File: src/rtl/alu_multicycle.sv
// Multi-cycle ALU: one-cycle arithmetic/logic ops, iterative 1-bit-per-cycle LSL/LSR,
// valid/ready handshake on both sides. Optional NZCV flags under `ALU_MC_FLAGS_EN.

`ifndef ALU_ADD
`define ALU_ADD  4'd0
`define ALU_SUB  4'd1
`define ALU_AND  4'd2
`define ALU_OR   4'd3
`define ALU_LSL  4'd4
`define ALU_LSR  4'd5
`define ALU_PASS 4'd6
`define ALU_NONE 4'd15
`endif

module alu_multicycle #(
   parameter int DATA_W  = 64,
   parameter int SHAMT_W = 6
) (
   input  logic               clk,
   input  logic               rst,
   input  logic               in_valid,
   output logic               in_ready,
   input  logic [3:0]         alu_ctl,
   input  logic [DATA_W-1:0]  a,
   input  logic [DATA_W-1:0]  b,
   input  logic [SHAMT_W-1:0] shamt,
   output logic               out_valid,
   input  logic               out_ready,
   output logic [DATA_W-1:0]  result,
   output logic               zero
`ifdef ALU_MC_FLAGS_EN
   ,
   input  logic               set_flags,
   output logic [3:0]         flags
`endif
);

   typedef enum logic [1:0] {IDLE, SHIFT, DONE} state_t;

   state_t              state;
   logic [DATA_W-1:0]   shreg;
   logic [SHAMT_W-1:0]  cnt;
   logic                shl;
   logic [DATA_W-1:0]   alu_res;
   logic [DATA_W-1:0]   shift_next;
   logic                is_shift;

   assign in_ready = (state == IDLE);

   always_comb begin
      alu_res  = '0;
      is_shift = (alu_ctl == `ALU_LSL) || (alu_ctl == `ALU_LSR);
      case (alu_ctl)
         `ALU_ADD:  alu_res = a + b;
         `ALU_SUB:  alu_res = a - b;
         `ALU_AND:  alu_res = a & b;
         `ALU_OR:   alu_res = a | b;
         `ALU_LSL,
         `ALU_LSR:  alu_res = a;       // only reaches the result when shamt == 0
         `ALU_PASS: alu_res = b;
         default:   alu_res = '0;
      endcase
   end

   assign shift_next = shl ? {shreg[DATA_W-2:0], 1'b0} : {1'b0, shreg[DATA_W-1:1]};

`ifdef ALU_MC_FLAGS_EN
   logic [DATA_W:0] sum_w;
   logic [DATA_W:0] diff_w;
   logic            c_next;
   logic            v_next;
   logic            flag_op;

   always_comb begin
      sum_w   = {1'b0, a} + {1'b0, b};
      diff_w  = {1'b0, a} - {1'b0, b};
      c_next  = 1'b0;
      v_next  = 1'b0;
      flag_op = 1'b0;
      case (alu_ctl)
         `ALU_ADD: begin
            c_next  = sum_w[DATA_W];
            v_next  = (a[DATA_W-1] == b[DATA_W-1]) && (sum_w[DATA_W-1] != a[DATA_W-1]);
            flag_op = 1'b1;
         end
         `ALU_SUB: begin
            c_next  = ~diff_w[DATA_W];
            v_next  = (a[DATA_W-1] != b[DATA_W-1]) && (diff_w[DATA_W-1] != a[DATA_W-1]);
            flag_op = 1'b1;
         end
         `ALU_AND: flag_op = 1'b1;
         default:  flag_op = 1'b0;
      endcase
   end
`endif

   always_ff @(posedge clk or posedge rst) begin
      if (rst) begin
         state     <= IDLE;
         out_valid <= 1'b0;
         result    <= '0;
         zero      <= 1'b1;
         cnt       <= '0;
         shreg     <= '0;
         shl       <= 1'b0;
`ifdef ALU_MC_FLAGS_EN
         flags     <= 4'b0000;
`endif
      end else begin
         case (state)
            IDLE: begin
               if (in_valid) begin
                  if (is_shift && (shamt != '0)) begin
                     shreg <= a;
                     cnt   <= shamt;
                     shl   <= (alu_ctl == `ALU_LSL);
                     state <= SHIFT;
                  end else begin
                     result    <= alu_res;
                     zero      <= (alu_res == '0);
                     out_valid <= 1'b1;
                     state     <= DONE;
`ifdef ALU_MC_FLAGS_EN
                     if (set_flags && flag_op)
                        flags <= {alu_res[DATA_W-1], (alu_res == '0), c_next, v_next};
`endif
                  end
               end
            end
            SHIFT: begin
               shreg <= shift_next;
               cnt   <= cnt - SHAMT_W'(1);
               if (cnt == SHAMT_W'(1)) begin
                  result    <= shift_next;
                  zero      <= (shift_next == '0);
                  out_valid <= 1'b1;
                  state     <= DONE;
               end
            end
            DONE: begin
               if (out_ready) begin
                  out_valid <= 1'b0;
                  state     <= IDLE;
               end
            end
            default: state <= IDLE;
         endcase
      end
   end

endmodule

File: config.mk
export PLATFORM = asap7
export DESIGN_NAME = alu_multicycle
export DESIGN_NICKNAME = d
export VERILOG_FILES = /design/src/rtl/alu_multicycle.sv
export SDC_FILE = /design/constraint.sdc
export NUM_CORES = 1
export LEC_CHECK = 0
export ABC_CLOCK_PERIOD_IN_PS = 1520
export BUFFER_PORTS_ARGS = -buffer_cell BUFx2_ASAP7_75t_R
export CELL_PAD_IN_SITES_DETAIL_PLACEMENT = 0
export CELL_PAD_IN_SITES_GLOBAL_PLACEMENT = 1
export CORE_ASPECT_RATIO = 1.2
export CORE_UTILIZATION = 35
export CORNER = WC
export DETAILED_ROUTE_END_ITERATION = 8
export PLACE_DENSITY = 0.67
export SYNTH_ARGS = -nofsm -noshare
export SYNTH_HDL_FRONTEND = slang
export SYNTH_SLANG_ARGS = --single-unit
File: constraint.sdc
# times in ps, capacitances in fF
create_clock -name clk -period 1520 [get_ports clk]
set_clock_uncertainty 20 [all_clocks]
set_input_delay 76 -clock clk [delete_from_list [all_inputs] [get_ports clk]]
set_output_delay 76 -clock clk [all_outputs]
set_load 10 [all_outputs]
==> results of run 1 <==
==> critical path, delay by kind of cell <==
kind                   cells  cell delay [ps]
XOR/XNOR                   3              178
buffers and inverters      2              131
AND/OR/NAND/NOR            9              602
AO/OA/AOI/OAI              4              217
==> final cells by class <==
class                   instances  area (um2)  share of cell area [%]
tie cells                     139        6.08                    1.89
flip-flops and latches        139        52.7                    16.4
clock inverters                14        2.14                   0.666
clock buffers                  18        5.51                    1.71
repair buffers                247        18.6                    5.79
inverters                     161        7.13                    2.22
well taps                     293        8.54                    2.66
multi-input cells            1976         221                    68.7
==> power by group <==
part	internal (W)	total, W	switching, W
Combinational	0.000167	0.000424	0.000254
Clock	0.0000662	0.000112	0.0000459
Sequential	0.000146	0.000180	0.0000334
==> through the flow <==
step	cells	hold WS, ps	setup slack [ps]	cell area (um2)	util, %
floorplan	2603	59.3	379	302	-
global placement	2945	63.8	264	313	37.5
detailed placement	2945	63.8	260	313	37.5
CTS	2987	1.05	367	322	38.5
global route	2987	1.99	342	322	38.5
finish	2987	6.11	355	322	38.5
==> how the worst min path moves through the flow <==
stage,to,slack (ps),cells after the start
detailed placement,shreg[63]$_DFFE_PP0P_,64,1
CTS,cnt[2]$_DFFE_PP0P_,1,3
global route,cnt[2]$_DFFE_PP0P_,2,3
global placement,shreg[63]$_DFFE_PP0P_,64,1
finish,cnt[2]$_DFFE_PP0P_,6,3
floorplan,shreg[63]$_DFFE_PP0P_,59,1
==> flip-flops by register name (all words and copies together), names as in the netlist <==
signal / flops
out_valid: 1
zero: 1
state: 2
result: 64
cnt: 6
shl: 1
shreg: 64
==> cell usage after synthesis (23+ instances only) <==
cell / instances / area share [%]
INVx1: 161 / 2.4
XNOR2x2: 95 / 5.2
AO222x2: 25 / 1.5
AO21x1: 310 / 9.2
OA211x2: 124 / 4.9
OR2x2: 74 / 2.2
AND3x1: 105 / 3.1
AO221x1: 35 / 1.7
AOI21x1: 110 / 4.3
MAJx2: 48 / 2.1
NOR2x1: 75 / 2.2
AO31x2: 23 / 1.8
OAI21x1: 43 / 1.7
OR5x1: 28 / 1.1
NAND2x1: 126 / 3.7
NOR3x1: 26 / 1.4
OR4x1: 68 / 2.3
AND2x2: 201 / 5.9
OA21x2: 100 / 3.5
OR3x1: 78 / 2.3
AND4x1: 56 / 1.9
XOR2x2: 50 / 2.7
BUFx2: 163 / 4.0
DFFASRHQNx1: 139 / 18
AO22x1: 24 / 1.1
==> routing by layer <==
layer  GRT usage [%]  part of all wire [%]  up-vias
M6                 0                     0        0
M3              23.9                    48     1947
M7                 0                     0        -
M2              28.8                    38    14900
M1                 -                     -     9393
M4              2.81                    11      217
M5              3.16                   3.9        0
==> cells by family after synthesis <==
logic type,after synthesis
flip-flops,139
XOR/XNOR,147
buffers and inverters,349
AO/OA/AOI/OAI,919
adder cells (fa/ha/maj),49
other,1
AND/OR/NAND/NOR,861
==> repair_timing <==
action,in CTS,in global routing
hold buffers,10,0
hold endpoints to repair,8,0
setup buffers,0,0
gates resized for setup,0,0
==> reports/qor.yml, run 1 <==
status: "finished clean"
grt_start_max_net_pins: 80
synth-warning-count: 1
post_synthesis_average_cell_area_um2: 0.120
cts-htree-levels: 4
finalCritPeriodShare_pct: 76.6
postRouteAntennaNets: 0
route.layer.m2.wl_um: 3840
drc: 0
critical_path.reg2reg.endpoint: "zero$_DFFE_PP1P_"
area_growth_syn_to_layout_pct: 8.84
place_hpwl_um: 8180
critical_path.slowest_cell: "OR4x1"
cts_buffers: 17
hold_viol: 0
detailroute.via_count: 26500
cts.sink_count: 139
area_fraction_in_compound_gates_after_synthesis_pct: 37.2
final_common_cell: "AO21x1"
crit_arrival_ps: 1217
grt_use_total_pct: 12.1
die_y_um: 33.8
rsz_0062_raised_after_global_routing: "no"
crit_required_ps: 1573
clock_transition_time_at_the_flip_flop_clock_pins_of_the_worst_setup_and_hold_paths_ps: 20
clock_buffer_depth: 2
synthesis.area_um2: 296
routed_wire_length_per_instance_um: 3.39
worstMarginPinSlew_ps: 273
critPathMostFrequentCell: "OR5x1"
start_kind: "primary input"
synth_ff_type: "DFFASRHQNx1"
worst_slew_margin_rel_pct: 14.8
worst_setup_path_startpoint: "b[2]"
top_level_i_o_count: 209
final_cell_mix: "AO21x1 (310), BUFx2 (231), AND2x2 (201)"
ir_worst_vdd_mv: 1.46
initial_core_util_pct: 35.4
cts_root_buf: "BUFx8"
synthAdderAreaFrac_pct: 2.20
timing.fmax_ghz: 0.859
die_width_um: 28.5
cp-endpoint: "zero$_DFFE_PP1P_"
detailedRoute.firstPassIterationCount: 4
synth-async-reset-ratio_pct: 100
detail_route.wirelength_um: 10100
power.static_leakage_nw: 3300
routed-wl-m4_um: 1070
timing.critical_path.cells: "BUFx2, OR4x1, BUFx2, OA33x2, XNOR2x2, XNOR2x2, OR4x1, OR5x1, NAND2x1, AO21x1, XNOR2x2, AO222x2, OR5x1, OR5x1, OR5x1, OR5x1, NOR2x1, AO21x2"
synth_comb_area_leader: "compound AO/OA/AOI/OAI gates"
post-layout-total-power_w: 0.000716
setup_viol_count_final: 0
synth-xor-area-share_pct: 7.98
antennaDiodeCount: 0
powerDensity_nw_per_um2: 2230
post-route-min-period_ps: 1165
drive_gt1_share_pct: 40.1
post_synthesis_sequential_element_count: 139
hold_path_class: "primary input to flop"
coreArea_um2: 836
cts_tree: "built"
num_rows: 117
violation_count_after_the_first_detailed_route_iteration: 675
crit_path_max_fanout: 22
grt_pass1_vias: 22500
timing.max_cap.violations: 0
clk_latency_ps: 117
critical-path-max-stage-delay_ps: 94
report.final.slew_viol_count: 0
port_buf_inserts: 208
route.detailed.vias_per_inst: 8.87
worstSetupPathType: "primary input to flop"
wl_m3_um: 4810
global_route.overflow_total: 0
r2r-start: "state[0]$_DFFE_PP0P_"
place_congestion: 0.629
finalSetupTns_ps: 0
die_area_um2: 965
reg2reg_slack_ps: 560
netlist_instances: 2465
finish.net_count: 2824
post_synth_and_or_nand_nor_area_fraction_pct: 27.3
synth.distinct_cells: 47
grt_pass1_wl_um: 14300
endpoint_kind: "flop"
rr_worst_depth: 14
yosysSeqAreaShare_pct: 17.8
filler_cell_count: 4369
min_from: "shamt[2]"
Note: power is estimated with default switching activity, not from simulation.
==> inputs of run 2 (changes only) <==
--- a/config.mk
+++ b/config.mk
@@ -5,7 +5,8 @@
 export SDC_FILE = /design/constraint.sdc
 export NUM_CORES = 1
 export LEC_CHECK = 0
-export ABC_CLOCK_PERIOD_IN_PS = 1520
+export ABC_AREA = 1
+export ABC_CLOCK_PERIOD_IN_PS = 1140
 export BUFFER_PORTS_ARGS = -buffer_cell BUFx2_ASAP7_75t_R
 export CELL_PAD_IN_SITES_DETAIL_PLACEMENT = 0
 export CELL_PAD_IN_SITES_GLOBAL_PLACEMENT = 1
@@ -13,7 +14,7 @@
 export CORE_UTILIZATION = 35
 export CORNER = WC
 export DETAILED_ROUTE_END_ITERATION = 8
-export PLACE_DENSITY = 0.67
+export PLACE_DENSITY = 0.69
 export SYNTH_ARGS = -nofsm -noshare
 export SYNTH_HDL_FRONTEND = slang
 export SYNTH_SLANG_ARGS = --single-unit
==> constraint.sdc (replaced) <==
# times in ps, capacitances in fF
create_clock -name clk -period 1140 [get_ports clk]
set_clock_uncertainty 20 [all_clocks]
set_input_delay 57 -clock clk [delete_from_list [all_inputs] [get_ports clk]]
set_output_delay 57 -clock clk [all_outputs]
set_load 10 [all_outputs]
==> run 2 against run 1 <==
Effect of this change: design area up 12%; final cell count up 26%; wire length up 11%; clock power up 37%; largest cell class unchanged; global-route usage up 0.51 points; synthesized cell count up 26%.
==> reports/qor.yml, run 2 <==
status: "finished clean"
synthesis.area_um2: 327  # +11%
postCtsResizedCells: 0  # unchanged
critical_path.reg2reg.endpoint: "result[0]$_DFFE_PP0P_"
reg2reg_slack_ps: 332  # -228 ps
detailroute.via_count: 28600  # +8.1%
endpoint_kind: "flop"
hold_path_class: "primary input to flop"
synth-warning-count: 1  # unchanged
clock_buffer_depth: 2  # unchanged
final_common_cell: "NOR2x1"
antennaDiodeCount: 0  # unchanged
global_route.overflow_total: 0  # unchanged
ir_worst_vdd_mv: 1.30  # -11%
worstSetupPathType: "primary input to flop"
place_hpwl_um: 9430  # +15%
postRouteAntennaNets: 0  # unchanged
detailedRoute.firstPassIterationCount: 6  # +2
place_congestion: 0.643  # +2.4%
synth_ff_type: "DFFASRHQNx1"
grt_pass1_wl_um: 15900  # +11%
initial_core_util_pct: 35.3  # -0.055 points
detailedPlace.worstSlack_ps: 38.4  # -221 ps
grt_use_total_pct: 12.6  # +0.51 points
yosys.area.top_type_share_pct: 16.1  # -1.7 points
grt_start_max_net_pins: 80  # unchanged
hold_viol: 0  # unchanged
min_from: "a[43]"
final_cell_mix: "NOR2x1 (493), INVx1 (439), AO21x1 (371)"
post_synthesis_average_cell_area_um2: 0.105  # -12%
worstMarginPinSlew_ps: 268  # -4.48 ps
netlist_instances: 3113  # +26%
setup_ws_ps: 97.9  # -257 ps
port_buf_inserts: 208  # unchanged
biggestRegsByFlops: "result (64), shreg (64), cnt (6)"
rsz_0062_raised_after_global_routing: "no"
routed_wire_length_per_instance_um: 2.99  # -12%
cts.sink_count: 139  # unchanged
powerDensity_nw_per_um2: 2550  # +15%
num_rows: 123  # +5.1%
worstHoldPathCells: 3  # unchanged
cts-htree-levels: 4  # unchanged
yosys.cell_count.top_type: "NOR2x1"
crit_required_ps: 1195  # -378 ps
start_kind: "primary input"
yosysSeqAreaShare_pct: 16.1  # -1.7 points
cts_root_buf: "BUFx8"
cts_buffers: 17  # unchanged
finalCritPeriodShare_pct: 91.4
crit_path_max_fanout: 30  # +36%
timing.max_cap.violations: 0  # unchanged
violation_count_after_the_first_detailed_route_iteration: 404  # -40%
finalSetupTns_ps: 0  # unchanged
setup_viol_count_final: 0  # unchanged
crit_arrival_ps: 1097  # -120 ps
timing.fmax_ghz: 0.960
route.detailed.vias_per_inst: 7.62  # -14%
die_width_um: 29.9  # +4.8%
die_y_um: 35.5  # +4.8%
drc: 0  # unchanged
coreArea_um2: 925  # +11%
quantity_of_hold_fixing_buffers_added_after_cts: 79  # +69
r2r-start: "state[1]$_DFFE_PP0P_"
post_synthesis_sequential_element_count: 139  # unchanged
detail_route.wirelength_um: 11200  # +11%
report.final.slew_viol_count: 0  # unchanged
cts_tree: "built"
top_level_i_o_count: 209  # unchanged
grt_pass1_vias: 24700  # +9.9%
rr_worst_depth: 9  # -5
finish.net_count: 3580  # +27%
clock_transition_time_at_the_flip_flop_clock_pins_of_the_worst_setup_and_hold_paths_ps: 20  # about the same
ys_top_cells_by_area: "DFFASRHQNx1 (16%), NOR2x1 (13%), OAI21x1 (10%)"
power.static_leakage_nw: 3600  # +9.1%
post-route-min-period_ps: 1042
clk_latency_ps: 122  # +5 ps
worst_slew_margin_rel_pct: 16.2  # +1.4 points
area_growth_syn_to_layout_pct: 10.6
fin_util_pct: 39.1  # +0.58 points
synth-async-reset-ratio_pct: 100  # unchanged
timing.hold.worst_endpoint: "shreg[43]$_DFFE_PP0P_"
synth_area_leader_cell: "DFFASRHQNx1"
drive_gt1_share_pct: 20.9  # -19 points
synth.distinct_cells: 45  # -4.3%
die_area_um2: 1060  # +9.8%
cts_setup_buffers: 0  # unchanged
netlist_top_cells_count: "NOR2x1 (493), INVx1 (446), AO21x1 (372)"
[run 2: critical path: stages]
cell and delay, ps:
BUFx2 25, BUFx2 41, INVx1 33, NOR2x1 54, NAND2x2 74, BUFx6f 80
OAI21x1 66, NAND2x1 61, NOR2x1 45, NOR2x1 30, INVx1 22, NAND3x1 41
NAND2x1 50, NOR2x1 44, INVx1 24, NOR2x1 27, NAND2x1 30, NOR2x1 27
NAND2x1 22, NAND2x1 33, OAI21x1 22, NAND2x1 21, OAI21x1 34, NOR2x1 25
NAND2x1 18, NOR2x1 19, NAND3x1 19, AOI21x1 18
[run 2: worst max-delay path by stage]
stage	endpoint	from	slack [ps]
6_report	zero$_DFFE_PP1P_	alu_ctl[0]	98
5_1_grt	zero$_DFFE_PP1P_	alu_ctl[0]	78
4_1_cts	zero$_DFFE_PP1P_	alu_ctl[0]	128
3_5_place_dp	zero$_DFFE_PP1P_	alu_ctl[0]	38
3_3_place_gp	zero$_DFFE_PP1P_	alu_ctl[0]	41
2_1_floorplan	zero$_DFFE_PP1P_	rst	218
[run 2: report_power, final]
group	leakage (nW)	internal, W	total (W)	switching (W)
registers	304	0.000179	0.000212	0.0000336
clock network	146	0.0000918	0.000153	0.0000607
logic	3150	0.000202	0.000557	0.000352
total	3600	0.000472	0.000922	0.000446
[run 2: area by class of cell]
type	instances	area [um2]
Fill cell	5272	564
Sequential cell	139	52.7
Clock inverter	10	1.22
Tie cell	139	6.08
Clock buffer	21	5.96
Tap cell	308	8.98
Multi-Input combinational cell	2373	243
Inverter	456	20.3
Timing Repair Buffer	311	23.2
[run 2: per-stage QoR]
step,std cells,instance area [um2],power [W],hold WS (ps)
CTS,3756,361,0.000922,1.81
global placement,3646,349,0.000764,62.7
detailed placement,3646,349,0.000765,63.6
floorplan,3251,333,0.000671,46.9
global route,3757,362,0.000953,0.299
finish,3757,362,0.000922,6.76
[run 2: routing by layer]
layer	vias up	wire, um	track usage, %
M7	-	0	0
M4	177	1020	2.84
M3	1575	5600	26.4
M6	0	0	0
M2	16300	4340	29.2
M1	10600	-	-
M5	0	260	2.29
[run 2: cell families after synthesis]
logic type	Yosys count	synth area share, %
simple gates	1236	36.0
compound gates	1071	35.1
buf+inv	600	9.48
flops	139	16.1
xor+xnor	60	2.95
fa+ha+maj	6	0.263
other cells	1	0.0134
==> inputs of run 3 (changes only) <==
--- a/config.mk
+++ b/config.mk
@@ -14,7 +14,7 @@
 export CORE_UTILIZATION = 35
 export CORNER = WC
 export DETAILED_ROUTE_END_ITERATION = 8
-export PLACE_DENSITY = 0.69
+export PLACE_DENSITY = 0.74
 export SYNTH_ARGS = -nofsm -noshare
 export SYNTH_HDL_FRONTEND = slang
 export SYNTH_SLANG_ARGS = --single-unit
==> run 3 against run 2 <==
Effect of this change: combinational power barely moved; sequential power barely moved; critical endpoint unchanged; first-iteration DRC count rose by 0.99%; setup slack improved by 46 ps; final cell count fell by 0.16%; hold slack improved by 0.88 ps; via count fell by 1.2%; wire length fell by 3.2%; maximum frequency rose by 4.6%; power rose by 0.15%; clock-buffer cell count rose by 4.
==> reports/qor.yml, run 3 (same netlist as run 2, synthesis figures left out) <==
status: "finished clean"
worstMarginPinSlew_ps: 314  # +45.5 ps
cts_tree: "built"
grt_pass1_vias: 24300  # -1.6%
power.static_leakage_nw: 3590  # about the same
detailedPlace.worstSlack_ps: 82.7  # +44.3 ps
cts-htree-levels: 4  # unchanged
timing.max_cap.violations: 0  # unchanged
antennaDiodeCount: 0  # unchanged
detailedRoute.firstPassIterationCount: 4  # -2
intPower_w: 0.000480  # +1.6%
finalCritPeriodShare_pct: 87.4  # -4.1 points
clk_latency_ps: 121  # about the same
cp_num_buf_inv: 4  # -2
num_rows: 123  # unchanged
crit_arrival_ps: 1072  # -25 ps
area_growth_syn_to_layout_pct: 10.5
worst_slew_margin_rel_pct: 1.94  # -14 points
grt_use_total_pct: 12.1  # -0.46 points
grt_start_max_net_pins: 80  # unchanged
global_route.overflow_total: 0  # unchanged
initial_core_util_pct: 35.3  # unchanged
crit_path_max_fanout: 12  # -60%
place_congestion: 0.662  # +2.9%
sw_frac_of_total_pct: 47.6  # -0.76 points
critical_path.slowest_cell: "BUFx2"
critPathMostFrequentCell: "NOR2x1"
top_level_i_o_count: 209  # unchanged
r2r-start: "state[1]$_DFFE_PP0P_"
final_common_cell: "NOR2x1"
ir_worst_vdd_mv: 1.58  # +21%
worstSetupPathType: "primary input to flop"
grt_pass1_wl_um: 15400  # -3.3%
powerDensity_nw_per_um2: 2560  # +0.27%
hold_path_class: "primary input to flop"
postRouteAntennaNets: 0  # unchanged
coreArea_um2: 925  # unchanged
violation_count_after_the_first_detailed_route_iteration: 408  # +0.99%
p_clk_share_pct: 16.9  # +0.4 points
routed_wire_length_per_instance_um: 2.90  # -3.0%
timing.hold.worst_endpoint: "shreg[29]$_DFFE_PP0P_"
port_buf_inserts: 208  # unchanged
pwr-share-comb_pct: 60.0  # -0.4 points
route.detailed.vias_per_inst: 7.54  # -1.0%
fin_util_pct: 39.0  # -0.047 points
worstHoldPathCells: 3  # unchanged
wl_m3_um: 5300  # -5.3%
critical-path-max-stage-delay_ps: 102  # +22 ps
reg2reg_slack_ps: 305  # -27 ps
setup_ws_ps: 144  # +46.3 ps
post-layout-total-power_w: 0.000923  # +0.15%
setup_viol_count_final: 0  # unchanged
start_kind: "primary input"
timing.fmax_ghz: 1.00  # +4.6%
die_y_um: 35.5  # unchanged
clock_transition_time_at_the_flip_flop_clock_pins_of_the_worst_setup_and_hold_paths_ps: 18  # -2 ps
min_from: "a[29]"
cts_root_buf: "BUFx8"
critical_path.reg2reg.endpoint: "result[20]$_DFFE_PP0P_"
finish.net_count: 3574  # -0.17%
final_cell_mix: "NOR2x1 (493), INVx1 (439), AO21x1 (371)"
timing.critical_path.max_delay_family: "simple AND/OR/NAND/NOR gates"
netSwitchingPower_w: 0.000440  # -1.4%
clock_buffer_depth: 2  # unchanged
report.final.slew_viol_count: 0  # unchanged
routed-wl-m4_um: 1130  # +11%
cts.sink_count: 139  # unchanged
seq_power_share_pct: 23.0  # about the same
cts_buffers: 17  # unchanged
drive_gt1_share_pct: 20.8  # -0.14 points
place_hpwl_um: 9150  # -3.0%
rr_worst_depth: 9  # unchanged
crit_required_ps: 1216  # +21 ps
drc: 0  # unchanged
rsz_0062_raised_after_global_routing: "no"
detailroute.via_count: 28300  # -1.2%
detail_route.wirelength_um: 10900  # -3.2%
post-route-min-period_ps: 996  # -46.3 ps
route.layer.m2.wl_um: 4000  # -7.8%
endpoint_kind: "flop"
hold_viol: 0  # unchanged
finalSetupTns_ps: 0  # unchanged
cts_setup_buffers: 0  # unchanged
biggestRegsByFlops: "result (64), shreg (64), cnt (6)"
die_width_um: 29.9  # unchanged
die_area_um2: 1060  # unchanged
## run 3: changes by cell type in the layout (fill, tap and decap cells not counted), sizes merged
| cell | delta |
|---|---|
| INV | -3 |
| BUF | -2 |
| CKINVDC | -1 |
## run 3: what timing repair did
action	in CTS	in global routing
hold endpoints to repair	93	5
hold buffers	68	5
gates resized for setup	0	0
## run 3: how the worst max path moves through the flow
stage                     startpoint          endpoint  slack (ps)  cells past startpoint
final                     alu_ctl[0]  zero$_DFFE_PP1P_         144                     25
after global routing      alu_ctl[0]  zero$_DFFE_PP1P_         123                     25
after CTS                 alu_ctl[0]  zero$_DFFE_PP1P_         168                     25
after detailed placement  alu_ctl[0]  zero$_DFFE_PP1P_          83                     24
after global placement    alu_ctl[0]  zero$_DFFE_PP1P_          82                     24
after floorplan                  rst  zero$_DFFE_PP1P_         218                      1
## run 3: cell type report
class / instances / area, um2
clock buffers: 25 / 6.69
clock inverters: 6 / 0.598
fillers: 5175 / 564
inverters: 456 / 20.3
multi-input cells: 2373 / 243
flip-flops and latches: 139 / 52.7
well taps: 308 / 8.98
tie cells: 139 / 6.08
repair buffers: 305 / 22.7
## run 3: per-stage QoR
stage                     hold WS [ps]  cells  instance area [um2]
after global placement            62.7   3647                  349
after detailed placement          64.5   3647                  349
after floorplan                   46.9   3251                  333
after CTS                        0.360   3746                  361
after global routing             0.473   3751                  361
final                             7.65   3751                  361
## run 3: power by group through the flow
stage	clock network (W)	logic, W	registers (W)
CTS	0.000158	0.000553	0.000213
global route	0.000162	0.000577	0.000216
floorplan	0	0.000461	0.000210
detailed placement	0	0.000548	0.000214
global placement	0	0.000547	0.000214
finish	0.000156	0.000554	0.000213
## run 3: worst reg2reg max path: stages, from the launching register on
cell and delay (ps):
DFFASRHQNx1 115, INVx1 47, NOR2x1 39, BUFx5 82, OA21x2 72, NOR2x1 16, AND2x2 97, BUFx5 126
OA21x2 156, AO21x1 30
## run 3: per-layer routing
layer / part of all wire [%] / up-vias / global-route usage (%)
M7: 0 / - / 0
M2: 37 / 15700 / 27.4
M6: 0 / 2 / 0
M1: - / 10600 / -
M5: 3.9 / 2 / 3.42
M3: 49 / 1768 / 24.7
M4: 10 / 214 / 3.37
